File: src/rtl/div_pkg.sv
// Shared types and sizing helpers for the sequential restoring divider.
package div_pkg;

    typedef enum logic [1:0] {IDLE, CALC, DONE} div_state_t;

    // Width of a counter that must hold the value n.
    function automatic int cnt_w(input int n);
        return $clog2(n + 1);
    endfunction

endpackage

File: src/rtl/sub_borrow.sv
// W-bit subtractor a - b with a borrow-out; the subtract dual of the n-bit adder.
module sub_borrow #(
    parameter int W = 17
) (
    input  logic [W-1:0] a,
    input  logic [W-1:0] b,
    output logic [W-1:0] diff,
    output logic         borrow
);

    logic [W:0] wide;

    assign wide   = {1'b0, a} - {1'b0, b};
    assign diff   = wide[W-1:0];
    assign borrow = wide[W];

endmodule

File: src/rtl/seq_restoring_divider.sv
// Multi-cycle unsigned restoring divider: one quotient bit per clock, valid/ready on both sides.
module seq_restoring_divider
    import div_pkg::*;
#(
    parameter int N = 16
) (
    input  logic         clk,
    input  logic         rst_n,
    input  logic         in_valid,
    output logic         in_ready,
    input  logic [N-1:0] dividend,
    input  logic [N-1:0] divisor,
    output logic         out_valid,
    input  logic         out_ready,
    output logic [N-1:0] quotient,
    output logic [N-1:0] remainder,
    output logic         div_by_zero
);

    localparam int CW = cnt_w(N);

    // Handshake: a transfer happens on a rising edge where valid && ready are both high;
    // in_ready is high only in IDLE and out_valid only in DONE, so the two never overlap.
    div_state_t    state, state_next;
    logic [N:0]    rem;
    logic [N-1:0]  q;
    logic [N-1:0]  dvsr;
    logic [CW-1:0] count;

    logic          accept;
    logic [N:0]    shifted;
    logic [N:0]    trial;
    logic          borrow;
    logic [N:0]    rem_next;
    logic [N-1:0]  q_next;

    assign in_ready  = (state == IDLE);
    assign out_valid = (state == DONE);
    assign accept    = in_valid && in_ready;

    // rem[N] is always 0 between steps, so the left shift drops nothing.
    assign shifted = (rem << 1) | {{N{1'b0}}, q[N-1]};

    sub_borrow #(.W(N + 1)) u_sub (
        .a      (shifted),
        .b      ({1'b0, dvsr}),
        .diff   (trial),
        .borrow (borrow)
    );

    assign rem_next = borrow ? shifted : trial;
    assign q_next   = {q[N-2:0], ~borrow};

    always_ff @(posedge clk or negedge rst_n) begin
        if (!rst_n) begin
            state <= IDLE;
        end else begin
            state <= state_next;
        end
    end

    always_comb begin
        state_next = state;
        case (state)
            IDLE: begin
                if (accept) begin
                    state_next = (divisor == '0) ? DONE : CALC;
                end
            end
            CALC: begin
                if (count == CW'(1)) begin
                    state_next = DONE;
                end
            end
            DONE: begin
                if (out_ready) begin
                    state_next = IDLE;
                end
            end
            default: state_next = IDLE;
        endcase
    end

    always_ff @(posedge clk or negedge rst_n) begin
        if (!rst_n) begin
            rem         <= '0;
            q           <= '0;
            dvsr        <= '0;
            count       <= '0;
            quotient    <= '0;
            remainder   <= '0;
            div_by_zero <= 1'b0;
        end else if (accept) begin
            dvsr <= divisor;
            if (divisor == '0) begin
                quotient    <= '1;
                remainder   <= dividend;
                div_by_zero <= 1'b1;
            end else begin
                rem   <= '0;
                q     <= dividend;
                count <= CW'(N);
            end
        end else if (state == CALC) begin
            rem   <= rem_next;
            q     <= q_next;
            count <= count - CW'(1);
            // Last step: publish the result straight from the final shift.
            if (count == CW'(1)) begin
                quotient    <= q_next;
                remainder   <= rem_next[N-1:0];
                div_by_zero <= 1'b0;
            end
        end
    end

endmodule

File: config.mk
export PLATFORM = asap7
export DESIGN_NAME = seq_restoring_divider
export DESIGN_NICKNAME = d
export VERILOG_FILES = /design/src/rtl/div_pkg.sv /design/src/rtl/sub_borrow.sv /design/src/rtl/seq_restoring_divider.sv
export SDC_FILE = /design/constraint.sdc
export NUM_CORES = 1
export LEC_CHECK = 0
export ABC_AREA = 0
export BUFFER_PORTS_ARGS = -buffer_cell BUFx2_ASAP7_75t_R
export CELL_PAD_IN_SITES_DETAIL_PLACEMENT = 1
export CELL_PAD_IN_SITES_GLOBAL_PLACEMENT = 1
export CORE_AREA = 1 1 13.9 14.1
export CORNER = BC
export CTS_BUF_LIST = BUFx8_ASAP7_75t_R
export DETAILED_ROUTE_END_ITERATION = 8
export DIE_AREA = 0 0 14.9 15.1
export HOLD_SLACK_MARGIN = 5.0
export PLACE_DENSITY_LB_ADDON = 0.15
export SYNTH_ARGS = -nofsm -noshare
export SYNTH_HDL_FRONTEND = slang
export SYNTH_SLANG_ARGS = --single-unit
File: constraint.sdc
# times in ps, capacitances in fF
create_clock -name clk -period 580 [get_ports clk]
set_input_delay 29 -clock clk [delete_from_list [all_inputs] [get_ports clk]]
set_output_delay 29 -clock clk [all_outputs]
set_load 1 [all_outputs]
# After elaboration in Yosys (flattened, before gate mapping)
# Index checks and enable logic that the tools add are counted.
word_totals:
  rom_bits: 0
  ramBits: 0
  latchBits: 0
  in_bits: 36
  ff_bits: 88
  n_memories: 0
  out_inout_bits: 35
  word_cells: 55
classes:
  add_sub_neg: 2
  n_lt_le_gt_ge: 0
  reduce_logical: 8
  shifts: 0
  n_bitwise: 2
  div_mod_pow: 0
  mul: 0
  n_mux: 27
  n_eq_ne: 8
ops:
  columns: ["cell", "count"]
  rows:
  - ["16-bit two-way mux", 15]
  - ["17-bit by 16-bit subtractor with 18-bit output", 1]
  - ["17-bit by 1-bit bitwise OR with 17-bit output", 1]
  - ["16-bit logical NOT", 1]
  - ["5-bit two-way mux", 3]
  - ["2-bit two-way mux", 4]
  - ["2-bit by 1-bit != test with 1-bit output (second input constant)", 3]
  - ["2-bit case mux with 3 select lines", 1]
  - ["3-bit AND reduction", 2]
  - ["5-bit by 1-bit == test with 1-bit output (second input constant)", 1]
  - ["5-bit by 1-bit subtractor with 5-bit output (second input constant)", 1]
  - ["1-bit two-way mux", 4]
  - ["2-bit != test (second input constant)", 2]
  - ["2-bit nonzero test", 2]
  - ["2-bit by 1-bit == test with 1-bit output (second input constant)", 1]
  - ["2-bit == test (second input constant)", 1]
  - ["2-bit logical NOT", 1]
  - ["2-bit AND reduction", 1]
  - ["1-bit logical AND", 1]
  - ["1-bit inverter", 1]

# Logic depth before layout (Yosys ltp)
# Gate-level depths: netlist of run 1.
logic_depth:
  ltp_word: 6
  depth_mapped: 10
  depth_no_buf: 10

# Modules after synthesis
# A second synthesis of run 1 with hierarchy kept.
unflattened:
  hier_cells: 568
  hier_area_um2: 78.484
modules_own_cells:
  columns: ["mod", "area_per_inst_um2", "n_inst", "seq_area_each_um2", "cells_each"]
  rows:
  - ["seq_restoring_divider", 64.167, 1, 33.359, 438]
  - ["sub_borrow", 14.318, 1, 0.000, 130]

# Worst setup path after synthesis of run 1
# Ideal clock, no wire load.
synth_path:
  kind: "reg-to-reg"
  start: "reg q[15]"
  end: "reg rem[14]"
  path_stages_with_launch: 11
  synth_period_minus_slack_ps: 263.0
  setup_slack_ps: 317.0
  path_buffers: 0
  setup_time_ps: 16.0
  required_ps: 564.0
  arrival_time_ps: 247.0
  cell_sequence: "DFFASRHQNx1 INVx1 NOR2x1 FAx1 MAJx2 OA211x2 OA211x2 OA31x2 XNOR2x2 AO21x1 OAI22x1"
synth_via:
  elab_chain_len: 5
synth_lines:
  columns: ["element", "line_no", "rtl"]
  rows:
  - ["start: declaration", "seq_restoring_divider.sv:26", "logic [N-1:0] q;"]
  - ["start signal: assignment", "seq_restoring_divider.sv:101", "q <= dividend;"]
  - ["start signal: assignment", "seq_restoring_divider.sv:106", "q <= q_next;"]
  - ["17-bit by 1-bit bitwise OR with 17-bit output", "seq_restoring_divider.sv:42", "assign shifted = (rem << 1) | {{N{1'b0}}, q[N-1]};"]
  - ["17-bit by 16-bit subtractor with 18-bit output", "sub_borrow.sv:13", "assign wide = {1'b0, a} - {1'b0, b};"]
  - ["16-bit two-way mux", "seq_restoring_divider.sv:51", "assign rem_next = borrow ? shifted : trial;"]
  - ["16-bit two-way mux", "seq_restoring_divider.sv:104", "end else if (state == CALC) begin"]
  - ["16-bit two-way mux", "seq_restoring_divider.sv:93", "end else if (accept) begin"]
  - ["end signal: assignment", "seq_restoring_divider.sv:105", "rem <= rem_next;"]
  - ["end: declaration", "seq_restoring_divider.sv:25", "logic [N:0] rem;"]
# No other way between the ends. The select of a mux whose other input is x is not followed.
# A chain may end at the register's enable or synchronous reset.

# Final worst setup path of run 1
layout_path:
  start: "reg state[1]"
  end: "reg remainder[0]"
layout_via:
  elab_chain_len: 4
  word_cells_on_any_way: 8
  classes_between: "eq/ne: 2; mux: 1; reduce/logical: 5"
layout_lines:
  columns: ["element", "line_no", "rtl"]
  rows:
  - ["start: declaration", "seq_restoring_divider.sv:24", "div_state_t state, state_next;"]
  - ["start signal: assignment", "seq_restoring_divider.sv:58", "state <= state_next;"]
  - ["2-bit logical NOT", "seq_restoring_divider.sv:37", "assign in_ready = (state == IDLE);"]
  - ["1-bit logical AND", "seq_restoring_divider.sv:39", "assign accept = in_valid && in_ready;"]
  - ["2-bit by 1-bit != test with 1-bit output (no source line) or 2-bit nonzero test (tied branches)", null, null]
  - ["3-bit AND reduction (no source line)", null, null]
  - ["end signal: assignment", "seq_restoring_divider.sv:97", "remainder <= dividend;"]
  - ["end signal: assignment", "seq_restoring_divider.sv:111", "remainder <= rem_next[N-1:0];"]
  - ["end: declaration", "seq_restoring_divider.sv:16", "output logic [N-1:0] remainder,"]
# Several ways; a longest one is shown, not always the timed one.

==> flow_metrics.env, run 1 <==
export IMPL_status="finished clean"
export IMPL_finalPower_mw=1.97
export IMPL_vias=6088
export IMPL_slew_headroom=0.494
export IMPL_max_stage_delay_ps=78
export IMPL_drc_errors=0
export IMPL_worstPathArrival_ps=386
export IMPL_critPathKind="reg -> reg"
export IMPL_layout_drive_gt1_share=0.315
export IMPL_cts_root_buf="BUFx8"
export IMPL_io_pins=71
export IMPL_synthesis_area_um2=81.2
export IMPL_p_leak_nw=49.4
export IMPL_yosysWarningCount=1
export IMPL_place_hpwl_um=1360
export IMPL_yosysSeqAreaShare=0.411
export IMPL_maxCapViolCount=0
export IMPL_async_flop_share=1.00
export IMPL_cp_top_family="simple AND/OR/NAND/NOR gates"
export IMPL_rsz0062_at_grt="false"
export IMPL_portBuffers=70
export IMPL_ant_nets=0
export IMPL_syn_avg_cell_area_um2=0.140
export IMPL_grt_max_degree=60
export IMPL_clk_latency_ps=42
export IMPL_fin_setup_tns_ps=0
export IMPL_drt_iter0_markers=199
export IMPL_grt_pass1_wl_um=3000
export IMPL_cp_common_cell="AND2x2"
export IMPL_cp_required_ps=607
export IMPL_wire_per_inst_um=2.22
export IMPL_post_route_period_util=0.619
export IMPL_vias_per_cell=7.31
export IMPL_die_y_um=15.1
export IMPL_die_area_um2=225
export IMPL_hold_viol_final=0
export IMPL_dieWidth_um=14.9
export IMPL_drv_slew=0
export IMPL_synth_comb_area_leader="compound AO/OA/AOI/OAI gates"
export IMPL_slowest_stage="DFFASRHQNx1"
export IMPL_ys_ff_latch=88
export IMPL_end_kind="register"
export IMPL_routed_wl_um=1850
export IMPL_max_freq_mhz=2790
export IMPL_path_buf_inv=1
export IMPL_fin_crit_ps=359
export IMPL_start_util=0.487
export IMPL_powerDensity_mw_per_mm2=21000
export IMPL_finalSetupViolations=0
export IMPL_grtUsageTotal=0.102
export IMPL_placementRows=48
export IMPL_cts_htree_levels=3
export IMPL_cts_buffers=9
export IMPL_syn_inst=581
export IMPL_diodes=0
export IMPL_dpl_cell_count=804
export IMPL_final_cells=833
export IMPL_clkTransAtPathRegs_ps=15
export IMPL_synth_simple_area_share=0.193
export IMPL_grt_pass1_vias=5955
export IMPL_hold_slack_ps=10.1
export IMPL_worst_pin_slew_ps=162
export IMPL_yosysUniqueCellTypes=41
export IMPL_synth_area_leaders="DFFASRHQNx1, AO21x1, AOI21x1, NAND2x1, XNOR2x2"
export IMPL_fin_nets=770
export IMPL_hold_path_class="in -> async"
export IMPL_grt_overflow_total=0
export IMPL_yosysTopAreaCell="DFFASRHQNx1"
export IMPL_synth_top_area_share=0.411
export IMPL_vdd_drop_max_mv=4.78
export IMPL_cts_max_path_buffers=2
export IMPL_synth_fa_ha_area_frac=0.00737
export IMPL_synth_compound_area_frac=0.270
export IMPL_fin_skew_ps=3.00
export IMPL_path_cells="AND2x2 -> NAND2x1 -> OR2x2 -> AND2x2 -> AO221x1 -> INVx1 -> AOI22x1"
export IMPL_synthToLayoutAreaGrowth_pct=15.3
export IMPL_first_pass_iters=4
export IMPL_start_kind="register"
export IMPL_place_congestion=0.568
export IMPL_path_max_fanout=34
export IMPL_core_region_area_um2=167
export IMPL_numClockSinks=88
export IMPL_synth_xor_area_frac=0.0537
export IMPL_num_fill_cells=1238
export IMPL_tritoncts="built"
export IMPL_ys_flop_type="DFFASRHQNx1"
## registers in the layout (all words and copies together), names as in the netlist
name,flops
rem,16
dvsr,16
state,2
div_by_zero,1
count,5
remainder,16
q,16
quotient,16
## layer usage
metal	global-route usage	wire (um)	vias up	share of wire
M1	-	-	2229	-
M2	0.224	702	3483	0.38
M3	0.223	970	310	0.52
M4	0.0177	117	66	0.063
M5	0.0305	60	0	0.032
M6	0	0	0	0
M7	0	0	-	0
## synth_stat cells, types with 2 or more instances
cell type	n
DFFASRHQNx1	88
AO21x1	63
INVx1	58
NAND2x1	45
AND2x2	37
AND3x1	35
AOI21x1	34
BUFx2	23
OA211x2	23
XNOR2x2	23
NOR2x1	20
OA21x2	20
OAI21x1	15
AO32x1	14
OR2x2	11
AO22x1	9
OR3x1	7
BUFx3	6
OR4x1	6
AND4x1	5
OAI22x1	5
AO221x1	4
AND5x1	3
BUFx6f	3
MAJx2	3
OA31x2	3
AO211x2	2
XNOR2x1	2
XOR2x2	2
## cell families after synthesis
logic type                 count (synthesis)
AOI/OAI and AO/OA                        197
and+or+nand+nor                          174
buffers and inverters                     90
DFF                                       88
xor gates and xnor gates                  27
adders and majority gates                  4
other                                      1
## final cells by class
class | count | area [um^2] | share of cell area
Multi-Input combinational cell | 402 | 42.6 | 0.455
Clock buffer | 9 | 1.57 | 0.0168
Inverter | 58 | 2.54 | 0.0271
Clock inverter | 6 | 0.525 | 0.00561
Tie cell | 88 | 3.85 | 0.0412
Tap cell | 96 | 2.80 | 0.0299
Sequential cell | 88 | 33.4 | 0.357
Timing Repair Buffer | 86 | 6.30 | 0.0673
## per-stage QoR
| stage | utilization | area, um^2 | setup WS (ps) |
|---|---|---|---|
| after floorplan | - | 85.0 | 317 |
| after global placement | 0.543 | 90.4 | 242 |
| after detailed placement | 0.543 | 90.4 | 237 |
| after CTS | 0.562 | 93.5 | 235 |
| after global routing | 0.562 | 93.5 | 215 |
| final | 0.562 | 93.5 | 221 |
## layout by cell type, fill, tap and decap left out, types with 3 or more instances in the layout
cell type,count
DFFASRHQNx1,88
TIEHIx1,88
BUFx2,84
AO21x1,63
INVx1,58
NAND2x1,45
AND2x2,37
AOI21x1,34
AND3x1,34
OA211x2,23
XNOR2x2,23
NOR2x1,20
OA21x2,20
OAI21x1,15
AO32x1,14
OR2x2,11
AO22x1,9
BUFx8,9
OR3x1,7
OR4x1,6
AND4x1,5
OAI22x1,5
AO221x1,4
OA31x2,3
MAJx2,3
AND5x1,3
INVx3,3
INVx5,3
## worst register-to-register path, stage by stage (launching register included)
cell	delay, ps
DFFASRHQNx1	78
AND2x2	34
NAND2x1	47
OR2x2	52
AND2x2	74
AO221x1	41
INVx1	8
AOI22x1	10
## timing repair
| item | in CTS | in global routing |
|---|---|---|
| hold buffers | 14 | 0 |
| resized for setup | 0 | 0 |
| hold endpoints to repair | 23 | 0 |
| setup buffers | 0 | 0 |
## worst paths after layout
path	end	slack, ps	from	cells after the start
max	remainder[0]	221	state[1]	7
min	q[12]	10	rst_n	2
max reg2reg	remainder[0]	221	state[1]	7
min reg2reg	remainder[0]	41	remainder[0]	1
max in group asynchronous	dvsr[3]	462	rst_n	3
min in group clk	dvsr[7]	13	divisor[7]	3
## where the power goes
part	switching, mW	total (mW)	internal (mW)
clock network	0.0884	0.165	0.0770
logic	0.595	1.27	0.673
registers	0.126	0.533	0.407
total	0.810	1.97	1.16
(Power assumes the default switching activity.)
==> run 2, diff against run 1 <==
--- a/config.mk
+++ b/config.mk
@@ -9,11 +9,11 @@
 export BUFFER_PORTS_ARGS = -buffer_cell BUFx2_ASAP7_75t_R
 export CELL_PAD_IN_SITES_DETAIL_PLACEMENT = 1
 export CELL_PAD_IN_SITES_GLOBAL_PLACEMENT = 1
-export CORE_AREA = 1 1 13.9 14.1
+export CORE_AREA = 1 1 14 14.2
 export CORNER = BC
 export CTS_BUF_LIST = BUFx8_ASAP7_75t_R
 export DETAILED_ROUTE_END_ITERATION = 8
-export DIE_AREA = 0 0 14.9 15.1
+export DIE_AREA = 0 0 15 15.2
 export HOLD_SLACK_MARGIN = 5.0
 export PLACE_DENSITY_LB_ADDON = 0.15
 export SYNTH_ARGS = -nofsm -noshare
==> constraint.sdc (replaced) <==
# times in ps, capacitances in fF
create_clock -name clk -period 370 [get_ports clk]
set_input_delay 18.5 -clock clk [delete_from_list [all_inputs] [get_ports clk]]
set_output_delay 18.5 -clock clk [all_outputs]
set_load 1 [all_outputs]
==> run 2 against run 1 <==
  * Routed wire length rose by 2.1%
  * Hold slack worse by 3.7 ps
  * Combinational power up 57%
  * Global-route usage is 0.14 points higher
  * Largest cell class unchanged
==> flow_metrics.env, run 2 (same netlist as run 1, synthesis figures left out) <==
export IMPL_layout_common_cells="BUFx2, DFFASRHQNx1, TIEHIx1"
export IMPL_finalSetupViolations=0
export IMPL_maxCapViolCount=0
export IMPL_critPathKind="reg -> reg"
export IMPL_cp_top_family="compound AO/OA/AOI/OAI gates"
export IMPL_start_util=0.483
export IMPL_place_hpwl_um=1370
export IMPL_powerDensity_mw_per_mm2=32100
export IMPL_hold_viol_final=0
export IMPL_fin_nets=797
export IMPL_cts_resized_gates=0
export IMPL_tritoncts="built"
export IMPL_slew_headroom=0.345
export IMPL_vias=6141
export IMPL_placementRows=48
export IMPL_worstReg2RegEnd="rem[12]"
export IMPL_start_kind="register"
export IMPL_numClockSinks=88
export IMPL_cts_max_path_buffers=2
export IMPL_portBuffers=70
export IMPL_hold_path_class="in -> reg"
export IMPL_hold_depth=4
export IMPL_vias_per_cell=7.13
export IMPL_grt_pass1_wl_um=3060
export IMPL_finalPower_mw=3.09
export IMPL_postCtsHoldBufs=37
export IMPL_drt_iter0_markers=130
export IMPL_clkTransAtPathRegs_ps=14
export IMPL_path_cells="INVx1 -> OA222x2 -> OA31x2 -> OAI21x1 -> AO211x2 -> NAND2x2 -> AND3x1 -> AO21x1"
export IMPL_vdd_drop_max_mv=7.51
export IMPL_post_route_period_util=0.783
export IMPL_max_freq_mhz=3450
export IMPL_slowest_stage="DFFASRHQNx1"
export IMPL_max_stage_delay_ps=53
export IMPL_routed_wl_um=1890
export IMPL_die_area_um2=228
export IMPL_fin_crit_ps=290
export IMPL_hold_slack_ps=6.40
export IMPL_p_leak_nw=51.1
export IMPL_fin_setup_tns_ps=0
export IMPL_synthToLayoutAreaGrowth_pct=18.5
export IMPL_grt_overflow_total=0
export IMPL_rr_startpoint="q[15]"
export IMPL_min_to="remainder[8]"
export IMPL_cp_startpoint="q[15]"
export IMPL_drv_slew=0
export IMPL_seqCellArea_um2=33.4
export IMPL_die_y_um=15.2
export IMPL_layout_drive_gt1_share=0.340
export IMPL_fin_skew_ps=3.55
export IMPL_multi_input_area_um2=42.6
export IMPL_drc_errors=0
export IMPL_rsz0062_at_grt="false"
export IMPL_grt_max_degree=58
export IMPL_num_fill_cells=1227
export IMPL_worstPathArrival_ps=318
export IMPL_end_kind="register"
export IMPL_reg2reg_depth=8
export IMPL_postCtsSetupRepairBufs=0
export IMPL_path_max_fanout=20
export IMPL_path_buf_inv=1
export IMPL_cts_htree_levels=3
export IMPL_wire_per_inst_um=2.19
export IMPL_grtUsageTotal=0.104
export IMPL_worst_pin_slew_ps=210
export IMPL_dieWidth_um=15
export IMPL_cts_buffers=9
export IMPL_first_pass_iters=3
export IMPL_io_pins=71
export IMPL_core_region_area_um2=168
export IMPL_cp_required_ps=398
export IMPL_place_congestion=0.555
export IMPL_ant_nets=0
export IMPL_hold_start="dividend[8]"
export IMPL_diodes=0
export IMPL_status="finished clean"
export IMPL_final_common_cell="BUFx2"
export IMPL_regToRegSetupSlack_ps=80
export IMPL_cts_root_buf="BUFx8"
export IMPL_clk_latency_ps=43
export IMPL_grt_pass1_vias=6169
-- run 2: cell count changes in the layout (fill, tap and decap cells not counted) --
cell          before  now
INVx3              3    1
INVx2              0    1
CKINVDCx5p33       0    2
BUFx2             84  107
INVx5              3    1
BUFx6f             0    2
INVx4              0    2
BUFx3              2    4
-- run 2: per-stage QoR --
stage | cells | setup WS, ps | cell area (um^2) | util
6_report | 861 | 80.3 | 96.2 | 0.573
5_1_grt | 861 | 69.5 | 96.2 | 0.573
4_1_cts | 861 | 83.8 | 96.2 | 0.573
3_5_place_dp | 808 | 88.2 | 90.9 | 0.541
3_3_place_gp | 808 | 92.8 | 90.9 | 0.541
2_1_floorplan | 668 | 107 | 85.0 | -
-- run 2: worst max path at each step --
stage | end | slack, ps | cells past startpoint
3_3_place_gp | rem[4] | 93 | 8
5_1_grt | remainder[12] | 69 | 8
6_report | rem[12] | 80 | 8
2_1_floorplan | rem[14] | 107 | 10
4_1_cts | rem[12] | 84 | 8
3_5_place_dp | rem[12] | 88 | 8
-- run 2: cell type report --
cell class	instances	area share
tie cells	88	0.0400
clock buffers	9	0.0164
clock inverters	7	0.0109
inverters	58	0.0264
multi-input cells	402	0.443
well taps	96	0.0291
flip-flops and latches	88	0.347
repair buffers	113	0.0878
-- run 2: report_power, final --
part	switching (mW)	internal, mW	leakage, nW
clock network	0.146	0.123	1.85
registers	0.194	0.638	10.6
logic	0.931	1.06	38.6
-- run 2: routing by layer --
| layer | track usage | vias up | wire length, um |
|---|---|---|---|
| M1 | - | 2283 | - |
| M2 | 0.230 | 3469 | 716 |
| M3 | 0.225 | 326 | 976 |
| M4 | 0.0191 | 61 | 135 |
| M5 | 0.0301 | 2 | 59 |
| M6 | 0 | 0 | 0 |
| M7 | 0 | - | 0 |
-- run 2: worst min-delay path, cell delays in order --
cell and delay, ps:
BUFx2 11, NAND2x1 9, OA21x2 17, OAI21x1 5
==> run 3, diff against run 2 <==
--- a/config.mk
+++ b/config.mk
@@ -5,15 +5,15 @@
 export SDC_FILE = /design/constraint.sdc
 export NUM_CORES = 1
 export LEC_CHECK = 0
-export ABC_AREA = 0
+export ABC_AREA = 1
 export BUFFER_PORTS_ARGS = -buffer_cell BUFx2_ASAP7_75t_R
 export CELL_PAD_IN_SITES_DETAIL_PLACEMENT = 1
 export CELL_PAD_IN_SITES_GLOBAL_PLACEMENT = 1
-export CORE_AREA = 1 1 14 14.2
+export CORE_AREA = 1 1 15.3 15.5
 export CORNER = BC
 export CTS_BUF_LIST = BUFx8_ASAP7_75t_R
 export DETAILED_ROUTE_END_ITERATION = 8
-export DIE_AREA = 0 0 15 15.2
+export DIE_AREA = 0 0 16.3 16.5
 export HOLD_SLACK_MARGIN = 5.0
 export PLACE_DENSITY_LB_ADDON = 0.15
 export SYNTH_ARGS = -nofsm -noshare
==> constraint.sdc (replaced) <==
# times in ps, capacitances in fF
create_clock -name clk -period 250 [get_ports clk]
set_input_delay 12.5 -clock clk [delete_from_list [all_inputs] [get_ports clk]]
set_output_delay 12.5 -clock clk [all_outputs]
set_load 1 [all_outputs]
==> run 3 against run 2 <==
  * The flow now finishes with violations (negative hold slack)
  * Register-to-register slack lost 72 ps
  * Synthesized area grew 8.0%
  * Sequential cell count is the same
  * First-iteration DRC count shrank 35%
==> flow_metrics.env, run 3 <==
export IMPL_status="complete, but fails checks"
export IMPL_failed_checks="negative hold slack"
export IMPL_grtUsageTotal=0.0935
export IMPL_num_fill_cells=1502
export IMPL_yosysWarningCount=1
export IMPL_ys_ff_latch=88
export IMPL_wire_per_inst_um=1.96
export IMPL_vias_per_cell=6.37
export IMPL_die_y_um=16.5
export IMPL_fin_crit_ps=242
export IMPL_cp_required_ps=277
export IMPL_synth_area_leaders="DFFASRHQNx1, NOR2x1, AOI21x1, AO21x1, INVx1"
export IMPL_grt_pass1_wl_um=3190
export IMPL_synthTopCellsByCount="INVx1, DFFASRHQNx1, NOR2x1, AOI21x1, AO21x1"
export IMPL_core_region_area_um2=204
export IMPL_syn_avg_cell_area_um2=0.132
export IMPL_critPathKind="reg -> reg"
export IMPL_start_kind="register"
export IMPL_cts_max_path_buffers=2
export IMPL_diodes=0
export IMPL_worst_pin_slew_ps=147
export IMPL_dieWidth_um=16.3
export IMPL_place_congestion=0.585
export IMPL_ant_nets=0
export IMPL_cts_root_buf="BUFx8"
export IMPL_finalSetupViolations=0
export IMPL_clk_latency_ps=43
export IMPL_slew_headroom=0.540
export IMPL_routed_wl_um=2020
export IMPL_worstPathArrival_ps=269
export IMPL_synth_simple_area_share=0.267
export IMPL_drv_slew=0
export IMPL_fin_nets=957
export IMPL_max_freq_mhz=4140
export IMPL_fin_skew_ps=3.55
export IMPL_tritoncts="built"
export IMPL_placementRows=53
export IMPL_portBuffers=70
export IMPL_maxCapViolCount=0
export IMPL_synthToLayoutAreaGrowth_pct=25.2
export IMPL_yosysTopAreaCell="DFFASRHQNx1"
export IMPL_io_pins=71
export IMPL_yosysUniqueCellTypes=33
export IMPL_hold_viol_final=1
export IMPL_layout_drive_gt1_share=0.370
export IMPL_yosysMostFrequentCell="INVx1"
export IMPL_place_hpwl_um=1520
export IMPL_synthesis_area_um2=87.7
export IMPL_yosysSeqAreaShare=0.380
export IMPL_synth_xor_area_frac=0.0607
export IMPL_end_kind="register"
export IMPL_vias=6565
export IMPL_cts_htree_levels=3
export IMPL_grt_overflow_total=0
export IMPL_drt_iter0_markers=85
export IMPL_fin_setup_tns_ps=0
export IMPL_clkTransAtPathRegs_ps=16
export IMPL_die_area_um2=269
export IMPL_synth_fa_ha_area_frac=0.00233
export IMPL_final_common_cell="BUFx2"
export IMPL_grt_max_degree=67
export IMPL_synth_compound_area_frac=0.204
export IMPL_grt_pass1_vias=6545
export IMPL_ys_flop_type="DFFASRHQNx1"
export IMPL_async_flop_share=1.00
export IMPL_path_max_fanout=5
export IMPL_post_route_period_util=0.966
export IMPL_numClockSinks=88
export IMPL_cts_buffers=9
export IMPL_drc_errors=0
export IMPL_hold_path_class="in -> async"
export IMPL_layout_common_cells="BUFx2, INVx1, DFFASRHQNx1, TIEHIx1, NOR2x1"
export IMPL_synth_top_area_share=0.380
export IMPL_start_util=0.430
export IMPL_first_pass_iters=2
export IMPL_syn_inst=663
export IMPL_hold_slack_ps=-0.0134
export IMPL_synth_comb_area_leader="simple AND/OR/NAND/NOR gates"
## run 3: cell types whose count changed after synthesis, sizes merged, moves of 19 or more
cell | previous run | this run
AOI21 | 34 | 61
NOR2 | 20 | 110
OA211 | 23 | 0
INV | 58 | 99
XOR2 | 2 | 21
## run 3: area by class of cell
class | count | area [um^2] | area share
Clock buffer | 10 | 1.75 | 0.0159
Clock inverter | 6 | 1.01 | 0.00917
Inverter | 99 | 4.48 | 0.0408
Multi-Input combinational cell | 442 | 46.9 | 0.427
Sequential cell | 88 | 33.4 | 0.304
Tap cell | 106 | 3.09 | 0.0282
Tie cell | 88 | 3.85 | 0.0351
Timing Repair Buffer | 192 | 15.4 | 0.140
## run 3: metal layers
layer | up-vias | routed length (um) | track usage
M3 | 279 | 1080 | 0.211
M5 | 0 | 55 | 0.0229
M2 | 3708 | 767 | 0.202
M7 | - | 0 | 0
M6 | 0 | 0 | 0
M1 | 2515 | - | -
M4 | 63 | 118 | 0.0149
## run 3: cells by family after synthesis
family	count (synthesis)
compound gates	163
xor+xnor	33
fa+ha+maj	1
buf+inv	132
flops	88
other cells	1
simple gates	245
## run 3: worst paths after layout
path / endpoint / from / slack, ps / depth (start not counted)
min in group clk: dvsr[6] / divisor[6] / 6 / 4
hold / removal: state[1] / rst_n / -0.01 / 4
setup / recovery: rem[2] / rem[11] / 8 / 13
max in group asynchronous: dvsr[14] / rst_n / 196 / 4
setup reg to reg: rem[2] / rem[11] / 8 / 13
hold reg to reg: q[0] / q[0] / 41 / 1
## run 3: per-stage QoR
stage,area (um^2),utilization,std cells,setup WS (ps)
final,110,0.538,1031,8.48
after detailed placement,100,0.492,934,3.74
after global routing,110,0.538,1031,-2.08
after global placement,100,0.492,934,5.13
after CTS,107,0.526,1007,2.24
after floorplan,91.5,-,750,1.64
## run 3: critical path, cell delays in order (launching register included)
cell and delay, ps:
DFFASRHQNx1 56, INVx2 11, NAND2x1 15, AOI21x1 15, INVx2 9, OAI21x1 11, AOI21x1 14, INVx1 10
AOI21x1 16, NAND2x2 14, BUFx4f 20, NOR2x1 9, NOR2x1 12, AOI21x1 11
## run 3: what timing repair did
| action | CTS | global route |
|---|---|---|
| hold endpoints to repair | 56 | 0 |
| hold buffers | 53 | 0 |
| gates cloned | 0 | 0 |
| setup endpoints to repair | 2 | 20 |
| pin swaps | 0 | 9 |
| gates resized for setup | 0 | 4 |
| setup buffers | 4 | 24 |
Power of run 3 is left out: the tool's default activity adds up to more than one toggle a clock period on the data nets, which glitch-free logic cannot reach.
